### src/rtl/vcii_pkg.sv
// Shared types and defaults for the VCII test sequencer.
package vcii_pkg;

    localparam int unsigned BIAS_CYC_DEF  = 16;
    localparam int unsigned DRAIN_CYC_DEF = 2;

    typedef enum logic [2:0] {
        ST_IDLE   = 3'd0,
        ST_BIAS   = 3'd1,
        ST_SETTLE = 3'd2,
        ST_SAMPLE = 3'd3,
        ST_DRAIN  = 3'd4,
        ST_DONE   = 3'd5
    } state_t;

    // Test configuration: selects which analog switch closes during SETTLE/SAMPLE.
    typedef enum logic [1:0] {
        MODE_SW0 = 2'd0,
        MODE_SW1 = 2'd1,
        MODE_SW2 = 2'd2,
        MODE_SW3 = 2'd3
    } cfg_mode_t;

    function automatic logic [3:0] mode_onehot(input cfg_mode_t mode);
        logic [3:0] oh;
        case (mode)
            MODE_SW0: oh = 4'b0001;
            MODE_SW1: oh = 4'b0010;
            MODE_SW2: oh = 4'b0100;
            MODE_SW3: oh = 4'b1000;
            default:  oh = 4'b0000;
        endcase
        return oh;
    endfunction

endpackage

### src/rtl/vcii_sync2.sv
// Two-flop synchronizer for asynchronous analog-sourced single-bit signals.
module vcii_sync2 (
    input  logic clk,
    input  logic rst_n,
    input  logic d,
    output logic q
);

    logic meta_q;
    logic sync_q;

    // Two back-to-back flops; the first may go metastable, the second settles it.
    always_ff @(posedge clk) begin
        if (!rst_n) begin
            meta_q <= 1'b0;
            sync_q <= 1'b0;
        end else begin
            meta_q <= d;
            sync_q <= meta_q;
        end
    end

    assign q = sync_q;

endmodule

### src/rtl/vcii_seq_ctrl.sv
// VCII bias/switch/sample sequencer: bias warm-up, settle+sample loop, drain, done.
module vcii_seq_ctrl #(
    parameter int unsigned BIAS_CYC  = vcii_pkg::BIAS_CYC_DEF,
    parameter int unsigned DRAIN_CYC = vcii_pkg::DRAIN_CYC_DEF
) (
    input  logic       clk,
    input  logic       rst_n,
    input  logic       ena,
    input  logic       start,
    input  logic [1:0] cfg_mode,
    input  logic [7:0] settle_cyc,
    input  logic [3:0] n_samples,
    input  logic       cmp_in,
    output logic       bias_en,
    output logic [3:0] sw_en,
    output logic       sample_strobe,
    output logic       busy,
    output logic       done,
    output logic [4:0] ones_count
);

    import vcii_pkg::*;

    localparam logic [7:0] BIAS_LOAD  = 8'(BIAS_CYC - 1);
    localparam logic [7:0] DRAIN_LOAD = 8'(DRAIN_CYC - 1);

    state_t     state_q,  state_d;
    logic [7:0] cnt_q,    cnt_d;
    logic [4:0] smp_q,    smp_d;
    cfg_mode_t  mode_q,   mode_d;
    logic [7:0] settle_q, settle_d;
    logic [4:0] ones_q,   ones_d;

    logic       bias_en_q, bias_en_d;
    logic [3:0] sw_en_q,   sw_en_d;
    logic       strobe_q,  strobe_d;
    logic       busy_q,    busy_d;
    logic       done_q,    done_d;

    logic       cmp_sync;
    logic [7:0] settle_load;

    vcii_sync2 u_cmp_sync (
        .clk   (clk),
        .rst_n (rst_n),
        .d     (cmp_in),
        .q     (cmp_sync)
    );

    // A zero settle request still gets one settle cycle.
    assign settle_load = (settle_q == 8'd0) ? 8'd0 : settle_q - 8'd1;

    // Next-state, shared down-counter, sample counter and ones accumulator.
    always_comb begin
        state_d  = state_q;
        cnt_d    = cnt_q;
        smp_d    = smp_q;
        mode_d   = mode_q;
        settle_d = settle_q;
        ones_d   = ones_q;
        case (state_q)
            ST_IDLE: begin
                if (start && ena) begin
                    state_d  = ST_BIAS;
                    cnt_d    = BIAS_LOAD;
                    mode_d   = cfg_mode_t'(cfg_mode);
                    settle_d = settle_cyc;
                    smp_d    = (n_samples == 4'd0) ? 5'd16 : {1'b0, n_samples};
                    ones_d   = '0;
                end
            end
            ST_BIAS: begin
                if (cnt_q == 8'd0) begin
                    state_d = ST_SETTLE;
                    cnt_d   = settle_load;
                end else begin
                    cnt_d = cnt_q - 8'd1;
                end
            end
            ST_SETTLE: begin
                if (cnt_q == 8'd0) begin
                    state_d = ST_SAMPLE;
                end else begin
                    cnt_d = cnt_q - 8'd1;
                end
            end
            ST_SAMPLE: begin
                if (cmp_sync && (ones_q != 5'd16)) begin
                    ones_d = ones_q + 5'd1;
                end
                smp_d = smp_q - 5'd1;
                if (smp_q <= 5'd1) begin
                    state_d = ST_DRAIN;
                    cnt_d   = DRAIN_LOAD;
                end else begin
                    state_d = ST_SETTLE;
                    cnt_d   = settle_load;
                end
            end
            ST_DRAIN: begin
                if (cnt_q == 8'd0) begin
                    state_d = ST_DONE;
                end else begin
                    cnt_d = cnt_q - 8'd1;
                end
            end
            ST_DONE: begin
                state_d = ST_IDLE;
            end
            default: begin
                state_d = ST_IDLE;
            end
        endcase
        // Disable aborts from any state; the last ones result is kept.
        if (!ena) begin
            state_d = ST_IDLE;
            cnt_d   = '0;
            smp_d   = '0;
            ones_d  = ones_q;
        end
    end

    // Output decode from the current state; registered so outputs never glitch.
    always_comb begin
        bias_en_d = (state_q == ST_BIAS) || (state_q == ST_SETTLE) ||
                    (state_q == ST_SAMPLE) || (state_q == ST_DRAIN);
        sw_en_d   = ((state_q == ST_SETTLE) || (state_q == ST_SAMPLE)) ?
                    mode_onehot(mode_q) : 4'b0000;
        strobe_d  = (state_q == ST_SAMPLE);
        busy_d    = (state_q != ST_IDLE);
        done_d    = (state_q == ST_DONE);
        if (!ena) begin
            bias_en_d = 1'b0;
            sw_en_d   = '0;
            strobe_d  = 1'b0;
            busy_d    = 1'b0;
            done_d    = 1'b0;
        end
    end

    // State and output registers with synchronous active-low reset.
    always_ff @(posedge clk) begin
        if (!rst_n) begin
            state_q   <= ST_IDLE;
            cnt_q     <= '0;
            smp_q     <= '0;
            mode_q    <= MODE_SW0;
            settle_q  <= '0;
            ones_q    <= '0;
            bias_en_q <= 1'b0;
            sw_en_q   <= '0;
            strobe_q  <= 1'b0;
            busy_q    <= 1'b0;
            done_q    <= 1'b0;
        end else begin
            state_q   <= state_d;
            cnt_q     <= cnt_d;
            smp_q     <= smp_d;
            mode_q    <= mode_d;
            settle_q  <= settle_d;
            ones_q    <= ones_d;
            bias_en_q <= bias_en_d;
            sw_en_q   <= sw_en_d;
            strobe_q  <= strobe_d;
            busy_q    <= busy_d;
            done_q    <= done_d;
        end
    end

    assign bias_en       = bias_en_q;
    assign sw_en         = sw_en_q;
    assign sample_strobe = strobe_q;
    assign busy          = busy_q;
    assign done          = done_q;
    assign ones_count    = ones_q;

endmodule

### config.mk
export PLATFORM = ihp-sg13g2
export DESIGN_NAME = vcii_seq_ctrl
export DESIGN_NICKNAME = d
export VERILOG_FILES = /design/src/rtl/vcii_pkg.sv /design/src/rtl/vcii_sync2.sv /design/src/rtl/vcii_seq_ctrl.sv
export SDC_FILE = /design/constraint.sdc
export NUM_CORES = 1
export LEC_CHECK = 0
export BUFFER_PORTS_ARGS = -buffer_cell sg13g2_buf_2
export CAP_MARGIN = 20
export CORE_UTILIZATION = 58
export DETAILED_ROUTE_END_ITERATION = 7
export PLACE_DENSITY = 0.91
export REMOVE_ABC_BUFFERS = 1
export SYNTH_ARGS = -nofsm -noshare
export SYNTH_HDL_FRONTEND = slang
export SYNTH_SLANG_ARGS = --single-unit
### constraint.sdc
create_clock -name clk -period 1.3 [get_ports clk]
set_input_delay 0.13 -clock clk [delete_from_list [all_inputs] [get_ports clk]]
set_output_delay 0.13 -clock clk [all_outputs]
set_load 0.02 [all_outputs]
==> impl_metrics.tcl, run 1 <==
set metrics [dict create \
    synth_comb_area_leader "simple AND/OR/NAND/NOR gates" \
    fp.coreArea_um2 7070 \
    drtIter0Drc 172 \
    cap_violations 0 \
    timing.rr.start "state_q[1]$_SDFFE_PN0P_" \
    pwr-share-clk 0.218 \
    synth_area_leader_cell "dfrbpq_1" \
    required_ns 1.41 \
    antenna_found_initial 0 \
    worstHoldStart "cmp_in" \
    yosysWarnings 1 \
    setup_violations 0 \
    startpoint "state_q[1]$_SDFFE_PN0P_" \
    h-tree-depth 3 \
    fin_nets 399 \
    dpl_worst_slack_ns 0.101 \
    p_seq_frac 0.685 \
    dieArea_um2 14600 \
    start_kind "flop" \
    synth_compound_area_frac 0.193 \
    syn_to_final_growth_pct 20.5 \
    period_needed_ns 1.24 \
    syn_area_um2 4260 \
    wl_mm 8.06 \
    die_w_um 121 \
    portBuffers 31 \
    grt_max_degree 9 \
    drc 0 \
    dr_wl_metal3_mm 3.27 \
    ctsHoldBuffers 0 \
    power.density_nw_per_um2 503 \
    die_y_um 121 \
    p_int_uw 2110 \
    io_pins 32 \
    globalplace.congestion 0.507 \
    grtUsageTotal 0.0778 \
    syn_inst 278 \
    dr.pass1.iters 4 \
    max-vdd-ir-drop_mv 5.16 \
    grt_pass1_vias 2195 \
    ctsLongestPathBuffers 2 \
    p_sw_frac 0.182 \
    tap_cells 0 \
    synth_xor_area_frac 0.0102 \
    grt_pass1_wl_mm 12.8 \
    crit_type "flop to flop" \
    relSlewSlack 0.880 \
    tightest_slew_ns 0.301 \
    synth.area.top_cells "dfrbpq_1 47%, o21ai_1 7.9%, a21oi_1 6.4%, nand2_1 4.1%, and2_1 3.6%" \
    wl_metal2_mm 4.35 \
    holdWs_ns 0.0578 \
    final_layout_size_suffix_gt1_frac 0.138 \
    clk_pin_slew_ns 0.05 \
    yosys-mux-area-fraction 0.0128 \
    p_leak_uw 0.140 \
    ant_nets 0 \
    viasPerCell 5.99 \
    cts-root-buf "buf_4" \
    period_share 0.955 \
    ys_seq_area_frac 0.472 \
    vias 2305 \
    final_max_slew_viol_count 0 \
    setup_ws_ns 0.0581 \
    row_count 22 \
    yosysTopAreaCellShare 0.472 \
    post-route-util 0.726 \
    n_antenna_cell 0 \
    cp.arrival_ns 1.35 \
    crit_path_max_fanout 8 \
    cts_buffers 9 \
    finClkSkew_ns 0.00534 \
    hp-class "primary input to flop" \
    yosysUniqueCellTypes 33 \
    post_cts_resized 0 \
    dp_hpwl_mm 6.25 \
    rrSetupSlack_ns 0.06 \
    synth-simple-area-share 0.271 \
    status "finished clean" \
    power_frac_comb 0.097 \
    drv_fanout 0 \
    cts_tree "built" \
    max_freq_ghz 0.805 \
    p_sw_uw 468 \
    final_hold_viol_count 0 \
    clkSinkCount 41 \
    route.metal4.wl_um 443 \
    synth_seq_cells 41 \
    drt-wirelength-per-cell_um 20.9 \
    clock_latency_ns 0.22 \
    grt_overflow 0 \
    synth.avg_cell_area_um2 15.3 \
    start_util 0.602 \
    crit_path_end_kind "flop" \
]
-- cell type report --
| type | instances | area [µm²] |
|---|---|---|
| Tie cell | 41 | 298 |
| Fill cell | 356 | 1940 |
| Sequential cell | 41 | 2010 |
| Inverter | 12 | 65.3 |
| Multi-Input combinational cell | 213 | 2070 |
| Clock buffer | 9 | 131 |
| Clock inverter | 7 | 38.1 |
| Timing Repair Buffer | 62 | 517 |
-- per-stage QoR --
stage / power, µW / std cells / setup TNS (ns) / cell area (µm²)
after floorplan: 1940 / 307 / -0.0336 / 4440
after global placement: 2010 / 365 / 0 / 4930
after detailed placement: 2020 / 365 / 0 / 4930
after CTS: 2580 / 381 / 0 / 5090
after global routing: 2660 / 385 / -0.0604 / 5130
final: 2580 / 385 / 0 / 5130
-- kinds of logic (layout without fill, tap and decap cells) --
family	after synthesis	after routing
simple gates	124	124
compound gates	83	83
flops	41	41
mux	3	3
other cells	1	41
xor+xnor	3	3
buf+inv	23	90
-- synth_stat cells, drive strengths merged --
library cell  count
inv              12
or3               1
nand3b            4
a21o              4
o21ai            37
tiehi             1
nand3            15
or2               5
a21oi            32
xor2              1
or4               5
buf              11
a221oi            7
nand2            24
nor2b             9
a22oi             3
nor2             20
nor4              8
nand2b            2
mux2              3
nand4             3
and2             17
nor3              9
and3              2
dfrbpq           41
xnor2             2
-- registers in the layout (all words and copies together) (netlist names) --
name	flops
u_cmp_sync.q	1
smp_q	5
sample_strobe	1
bias_en	1
sw_en	4
state_q	3
ones_count	5
mode_q	2
u_cmp_sync.meta_q	1
cnt_q	8
done	1
busy	1
settle_q	8
-- cell usage in the layout, fill, tap and decap left out, types with 3 or more instances in the layout --
master	instances
nor3_1	8
or4_1	4
nor2_1	19
a221oi_1	7
and2_1	17
nor4_1	6
inv_1	19
buf_4	9
nor2b_1	9
a22oi_1	3
buf_2	37
a21oi_1	30
dfrbpq_1	41
nand4_1	3
nand2_1	24
or2_1	5
tiehi	41
mux2_1	3
nand3_1	15
buf_1	25
a21o_1	4
o21ai_1	37
nand3b_1	4
-- critical path, cell delays in order, from the launching register on --
cell and delay, ns:
dfrbpq_1 0.26, buf_2 0.15, nor2b_1 0.18, or2_1 0.13
a21oi_2 0.12, buf_2 0.12, o21ai_1 0.10, a21oi_1 0.05
-- per-layer routing --
metal | share of wire | track usage | vias to the layer above
Metal3 | 0.41 | 0.115 | 89
Metal2 | 0.54 | 0.207 | 1018
Metal4 | 0.055 | 0 | 0
Metal1 | - | - | 1198
Metal5 | 0 | 0 | -
-- power groups by stage --
stage	clock network [µW]	logic (µW)	registers (µW)
after global routing	618	275	1770
after global placement	0	228	1790
after CTS	572	238	1770
after floorplan	0	158	1780
after detailed placement	0	236	1790
final	563	250	1770
-- timing repair --
item,CTS,global route
endpoints found under the setup margin,0,4
setup buffers,0,4
endpoints found under the hold margin,0,0
-- final timing paths --
| kind | endpoint | cells past startpoint |
|---|---|---|
| worst min-delay path | u_cmp_sync.meta_q$_SDFF_PN0_ | 2 |
| worst max register to register | cnt_q[6]$_SDFFE_PN0P_ | 7 |
| worst max-delay path | cnt_q[6]$_SDFFE_PN0P_ | 7 |
| worst min register to register | u_cmp_sync.q$_SDFF_PN0_ | 1 |
Note: power is estimated with default switching activity, not from simulation.
==> run 2: changes to the inputs <==
- RECOVER_POWER: default -> 25
==> impl_metrics.tcl, run 2 (synthesis results as in run 1) <==
set metrics [dict create \
    status "finished clean" \
    grt_pass1_wl_mm 12.8 \
    route.metal4.wl_um 408 \
    vias 2285 \
    clock_latency_ns 0.23 \
    ctsHoldBuffers 0 \
    clkSinkCount 41 \
    cpLargestDelayFamily "simple AND/OR/NAND/NOR gates" \
    clk_pin_slew_ns 0.05 \
    viasPerCell 5.94 \
    dr_wl_metal3_mm 3.25 \
    max-vdd-ir-drop_mv 7.19 \
    setup_ws_ns 0.0573 \
    max_freq_ghz 0.805 \
    ant_nets 0 \
    cap_violations 0 \
    fillers 354 \
    final_max_slew_viol_count 0 \
    crit_path_end_kind "flop" \
    start_util 0.602 \
    portBuffers 31 \
    cts-root-buf "buf_4" \
    cts_tree "built" \
    dp_hpwl_mm 6.25 \
    die_w_um 121 \
    p_leak_uw 0.141 \
    tightest_slew_ns 0.311 \
    row_count 22 \
    largest_registers "cnt_q x8, settle_q x8" \
    period_needed_ns 1.24 \
    cts_buffers 9 \
    p_total_uw 2580 \
    drv_fanout 0 \
    fp.coreArea_um2 7070 \
    final_layout_size_suffix_gt1_frac 0.106 \
    crit_type "flop to flop" \
    grt_pass1_vias 2195 \
    dr.pass1.iters 4 \
    fin_nets 399 \
    dpl_worst_slack_ns 0.101 \
    crit_path_max_fanout 8 \
    cpPeakStageDelay_ns 0.26 \
    relSlewSlack 0.876 \
    period_share 0.956 \
    wl_metal2_mm 4.33 \
    grt_overflow 0 \
    cp_slowest_cell "dfrbpq_1" \
    ctsLongestPathBuffers 2 \
    fin_setup_tns_ns 0 \
    power.density_nw_per_um2 505 \
    final_hold_viol_count 0 \
    wl_mm 7.99 \
    drtIter0Drc 168 \
    final_cell_mix "41 x dfrbpq_1, 41 x tiehi, 37 x o21ai_1, 37 x buf_1, 30 x a21oi_1" \
    path_cells "buf_2 -> nor2b_1 -> or2_1 -> a21oi_2 -> buf_2 -> o21ai_1 -> a21oi_1" \
    dieArea_um2 14600 \
    setup_violations 0 \
    worstPathBufferInverterCount 2 \
    required_ns 1.41 \
    hp-class "primary input to flop" \
    cp.arrival_ns 1.35 \
    tap_cells 0 \
    drc 0 \
    globalplace.congestion 0.507 \
    syn_to_final_growth_pct 20.0 \
    grtUsageTotal 0.0778 \
    antenna_found_initial 0 \
    start_kind "flop" \
    finClkSkew_ns 0.00485 \
    io_pins 32 \
    n_antenna_cell 0 \
    h-tree-depth 3 \
    drt-wirelength-per-cell_um 20.7 \
    die_y_um 121 \
    path_common_cell "buf_2" \
    grt_max_degree 9 \
]
[run 2: where the power goes]
part,internal [µW],switching [µW]
combinational,96.6,152
sequential,1740,23.1
clock,270,294
[run 2: stage by stage]
step                instances   util  cell area [µm²]  hold WS, ns
finish                    385  0.723             5110       0.0575
global placement          365  0.697             4930        0.252
CTS                       381  0.721             5090       0.0537
global route              385  0.723             5110       0.0416
detailed placement        365  0.697             4930        0.260
floorplan                 307      -             4440        0.217
[run 2: repair_timing]
| item | CTS | global route |
|---|---|---|
| setup buffers | 0 | 4 |
| resized for setup | 0 | 0 |
| setup endpoints to repair | 0 | 4 |
[run 2: cell type report]
| type | instances | area, µm² | share of cell area |
|---|---|---|---|
| clock buffer | 9 | 131 | 0.0256 |
| clock inverter | 7 | 38.1 | 0.00746 |
| inverter | 12 | 65.3 | 0.0128 |
| multi-input combinational | 213 | 2070 | 0.406 |
| sequential | 41 | 2010 | 0.393 |
| tie | 41 | 298 | 0.0583 |
| timing repair buffer | 62 | 495 | 0.0970 |
[run 2: path summary, 6_finish.rpt]
path,from,end,slack (ns),depth (start not counted)
min reg2reg,u_cmp_sync.meta_q$_SDFF_PN0_,u_cmp_sync.q$_SDFF_PN0_,0.27,1
max,state_q[1]$_SDFFE_PN0P_,cnt_q[6]$_SDFFE_PN0P_,0.06,7
max reg2reg,state_q[1]$_SDFFE_PN0P_,cnt_q[6]$_SDFFE_PN0P_,0.06,7
min,cmp_in,u_cmp_sync.meta_q$_SDFF_PN0_,0.06,2
[run 2: metal layers]
| metal | part of all wire | track usage |
|---|---|---|
| Metal5 | 0 | 0 |
| Metal4 | 0.051 | 0 |
| Metal2 | 0.54 | 0.207 |
| Metal3 | 0.41 | 0.115 |
[run 2: worst reg2reg max path, stage delays in order, from the launching register on]
cell and delay, ns:
dfrbpq_1 0.26, buf_2 0.16, nor2b_1 0.18, or2_1 0.13, a21oi_2 0.12, buf_2 0.12
o21ai_1 0.10, a21oi_1 0.05
==> run 3: changes to the inputs <==
- CORE_MARGIN: default -> 25
- SETUP_SLACK_MARGIN: default -> 0.05
==> impl_metrics.tcl, run 3 (synthesis results as in run 1) <==
set metrics [dict create \
    grt_max_degree 9 \
    start_util 0.602 \
    rrSetupSlack_ns 0.11 \
    clk_pin_slew_ns 0.05 \
    fin_nets 398 \
    ctsLongestPathBuffers 2 \
    p_total_uw 2590 \
    crit_type "flop to flop" \
    io_pins 32 \
    grt_pass1_wl_mm 12.6 \
    layout_commonest_cell "tiehi" \
    die_w_um 136 \
    syn_to_final_growth_pct 20.3 \
    final_max_slew_viol_count 0 \
    max_freq_ghz 0.838 \
    drc 0 \
    h-tree-depth 3 \
    row_count 22 \
    wl_mm 8.17 \
    portBuffers 31 \
    cpPeakStageDelay_ns 0.23 \
    placedCellCount 364 \
    fin_cells 384 \
    grtUsageTotal 0.0618 \
    fin_setup_tns_ns 0 \
    final_hold_viol_count 0 \
    clkSinkCount 41 \
    final_cell_mix "41 x tiehi, 40 x dfrbpq_1, 38 x buf_1" \
    status "finished clean" \
    final-seq-area_um2 2010 \
    start_kind "flop" \
    hp-class "primary input to flop" \
    max-vdd-ir-drop_mv 6.55 \
    period_needed_ns 1.19 \
    rsz0062_at_grt "yes" \
    power.density_nw_per_um2 506 \
    grt_pass1_vias 2160 \
    tap_cells 0 \
    ant_nets 0 \
    grt_overflow 0 \
    cap_violations 0 \
    n_antenna_cell 0 \
    multiInputGateArea_um2 2090 \
    crit_path_max_fanout 8 \
    p_leak_uw 0.145 \
    globalplace.congestion 0.492 \
    drt-wirelength-per-cell_um 21.3 \
    finClkSkew_ns 0.00640 \
    relSlewSlack 0.893 \
    cp.arrival_ns 1.29 \
    largest_registers "cnt_q x8, settle_q x8" \
    antenna_found_initial 0 \
    drv_fanout 0 \
    die_y_um 136 \
    dr.pass1.iters 4 \
    fp.coreArea_um2 7070 \
    setup_violations 0 \
    post-route-util 0.725 \
    viasPerCell 5.95 \
    cts_buffers 9 \
    clock_latency_ns 0.23 \
    dieArea_um2 18400 \
    path_cells "buf_1 -> nand3b_1 -> buf_4 -> buf_1 -> a21oi_1 -> o21ai_1 -> a21oi_1" \
    dp_hpwl_mm 6.37 \
    crit_path_end_kind "flop" \
    tightest_slew_ns 0.267 \
    drtIter0Drc 175 \
    cts-root-buf "buf_4" \
    period_share 0.918 \
    required_ns 1.40 \
    fillers 332 \
    cts_tree "built" \
    vias 2284 \
    cp_slowest_cell "dfrbpq_2" \
    final_layout_size_suffix_gt1_frac 0.112 \
]
==> run 3: stage by stage <==
step	cell area, µm²	setup slack (ns)	hold WS (ns)
after floorplan	4440	-0.0336	0.217
after global placement	4920	0.161	0.251
after detailed placement	4920	0.105	0.254
after CTS	5090	0.0843	0.0456
after global routing	5120	0.0312	0.0257
final	5120	0.106	0.0558
==> run 3: path summary, 6_finish.rpt <==
kind	start	to	cells past startpoint
setup / recovery	state_q[0]$_SDFFE_PN0P_	ones_count[1]$_SDFFE_PN0P_	7
setup reg to reg	state_q[0]$_SDFFE_PN0P_	ones_count[1]$_SDFFE_PN0P_	7
hold / removal	cmp_in	u_cmp_sync.meta_q$_SDFF_PN0_	2
hold reg to reg	u_cmp_sync.meta_q$_SDFF_PN0_	u_cmp_sync.q$_SDFF_PN0_	1
==> run 3: worst max-delay path: cells and delay by family, from the launching register on <==
family | cells | cell delay, ns
buf+inv | 3 | 0.39
compound gates | 3 | 0.28
flops | 1 | 0.23
simple gates | 1 | 0.18
==> run 3: area by class of cell <==
class,instances,area share
tie,41,0.0581
multi-input combinational,213,0.408
sequential,41,0.393
clock buffer,9,0.0255
inverter,12,0.0128
timing repair buffer,61,0.0957
clock inverter,7,0.00744
==> run 3: power by group <==
part | internal [µW] | switching [µW]
registers | 1740 | 22.1
logic | 102 | 154
clock network | 270 | 299
total | 2120 | 476
==> run 3: per-layer routing <==
layer	track usage	up-vias	wire length, µm
Metal5	0	-	17
Metal1	-	1189	-
Metal2	0.161	996	4340
Metal4	0.000768	4	478
Metal3	0.0931	95	3330
==> run 3: repair_timing <==
action | in CTS | in global routing
setup buffers | 0 | 4
hold buffers | 0 | 0
gates resized for setup | 0 | 5
setup endpoints to repair | 0 | 9
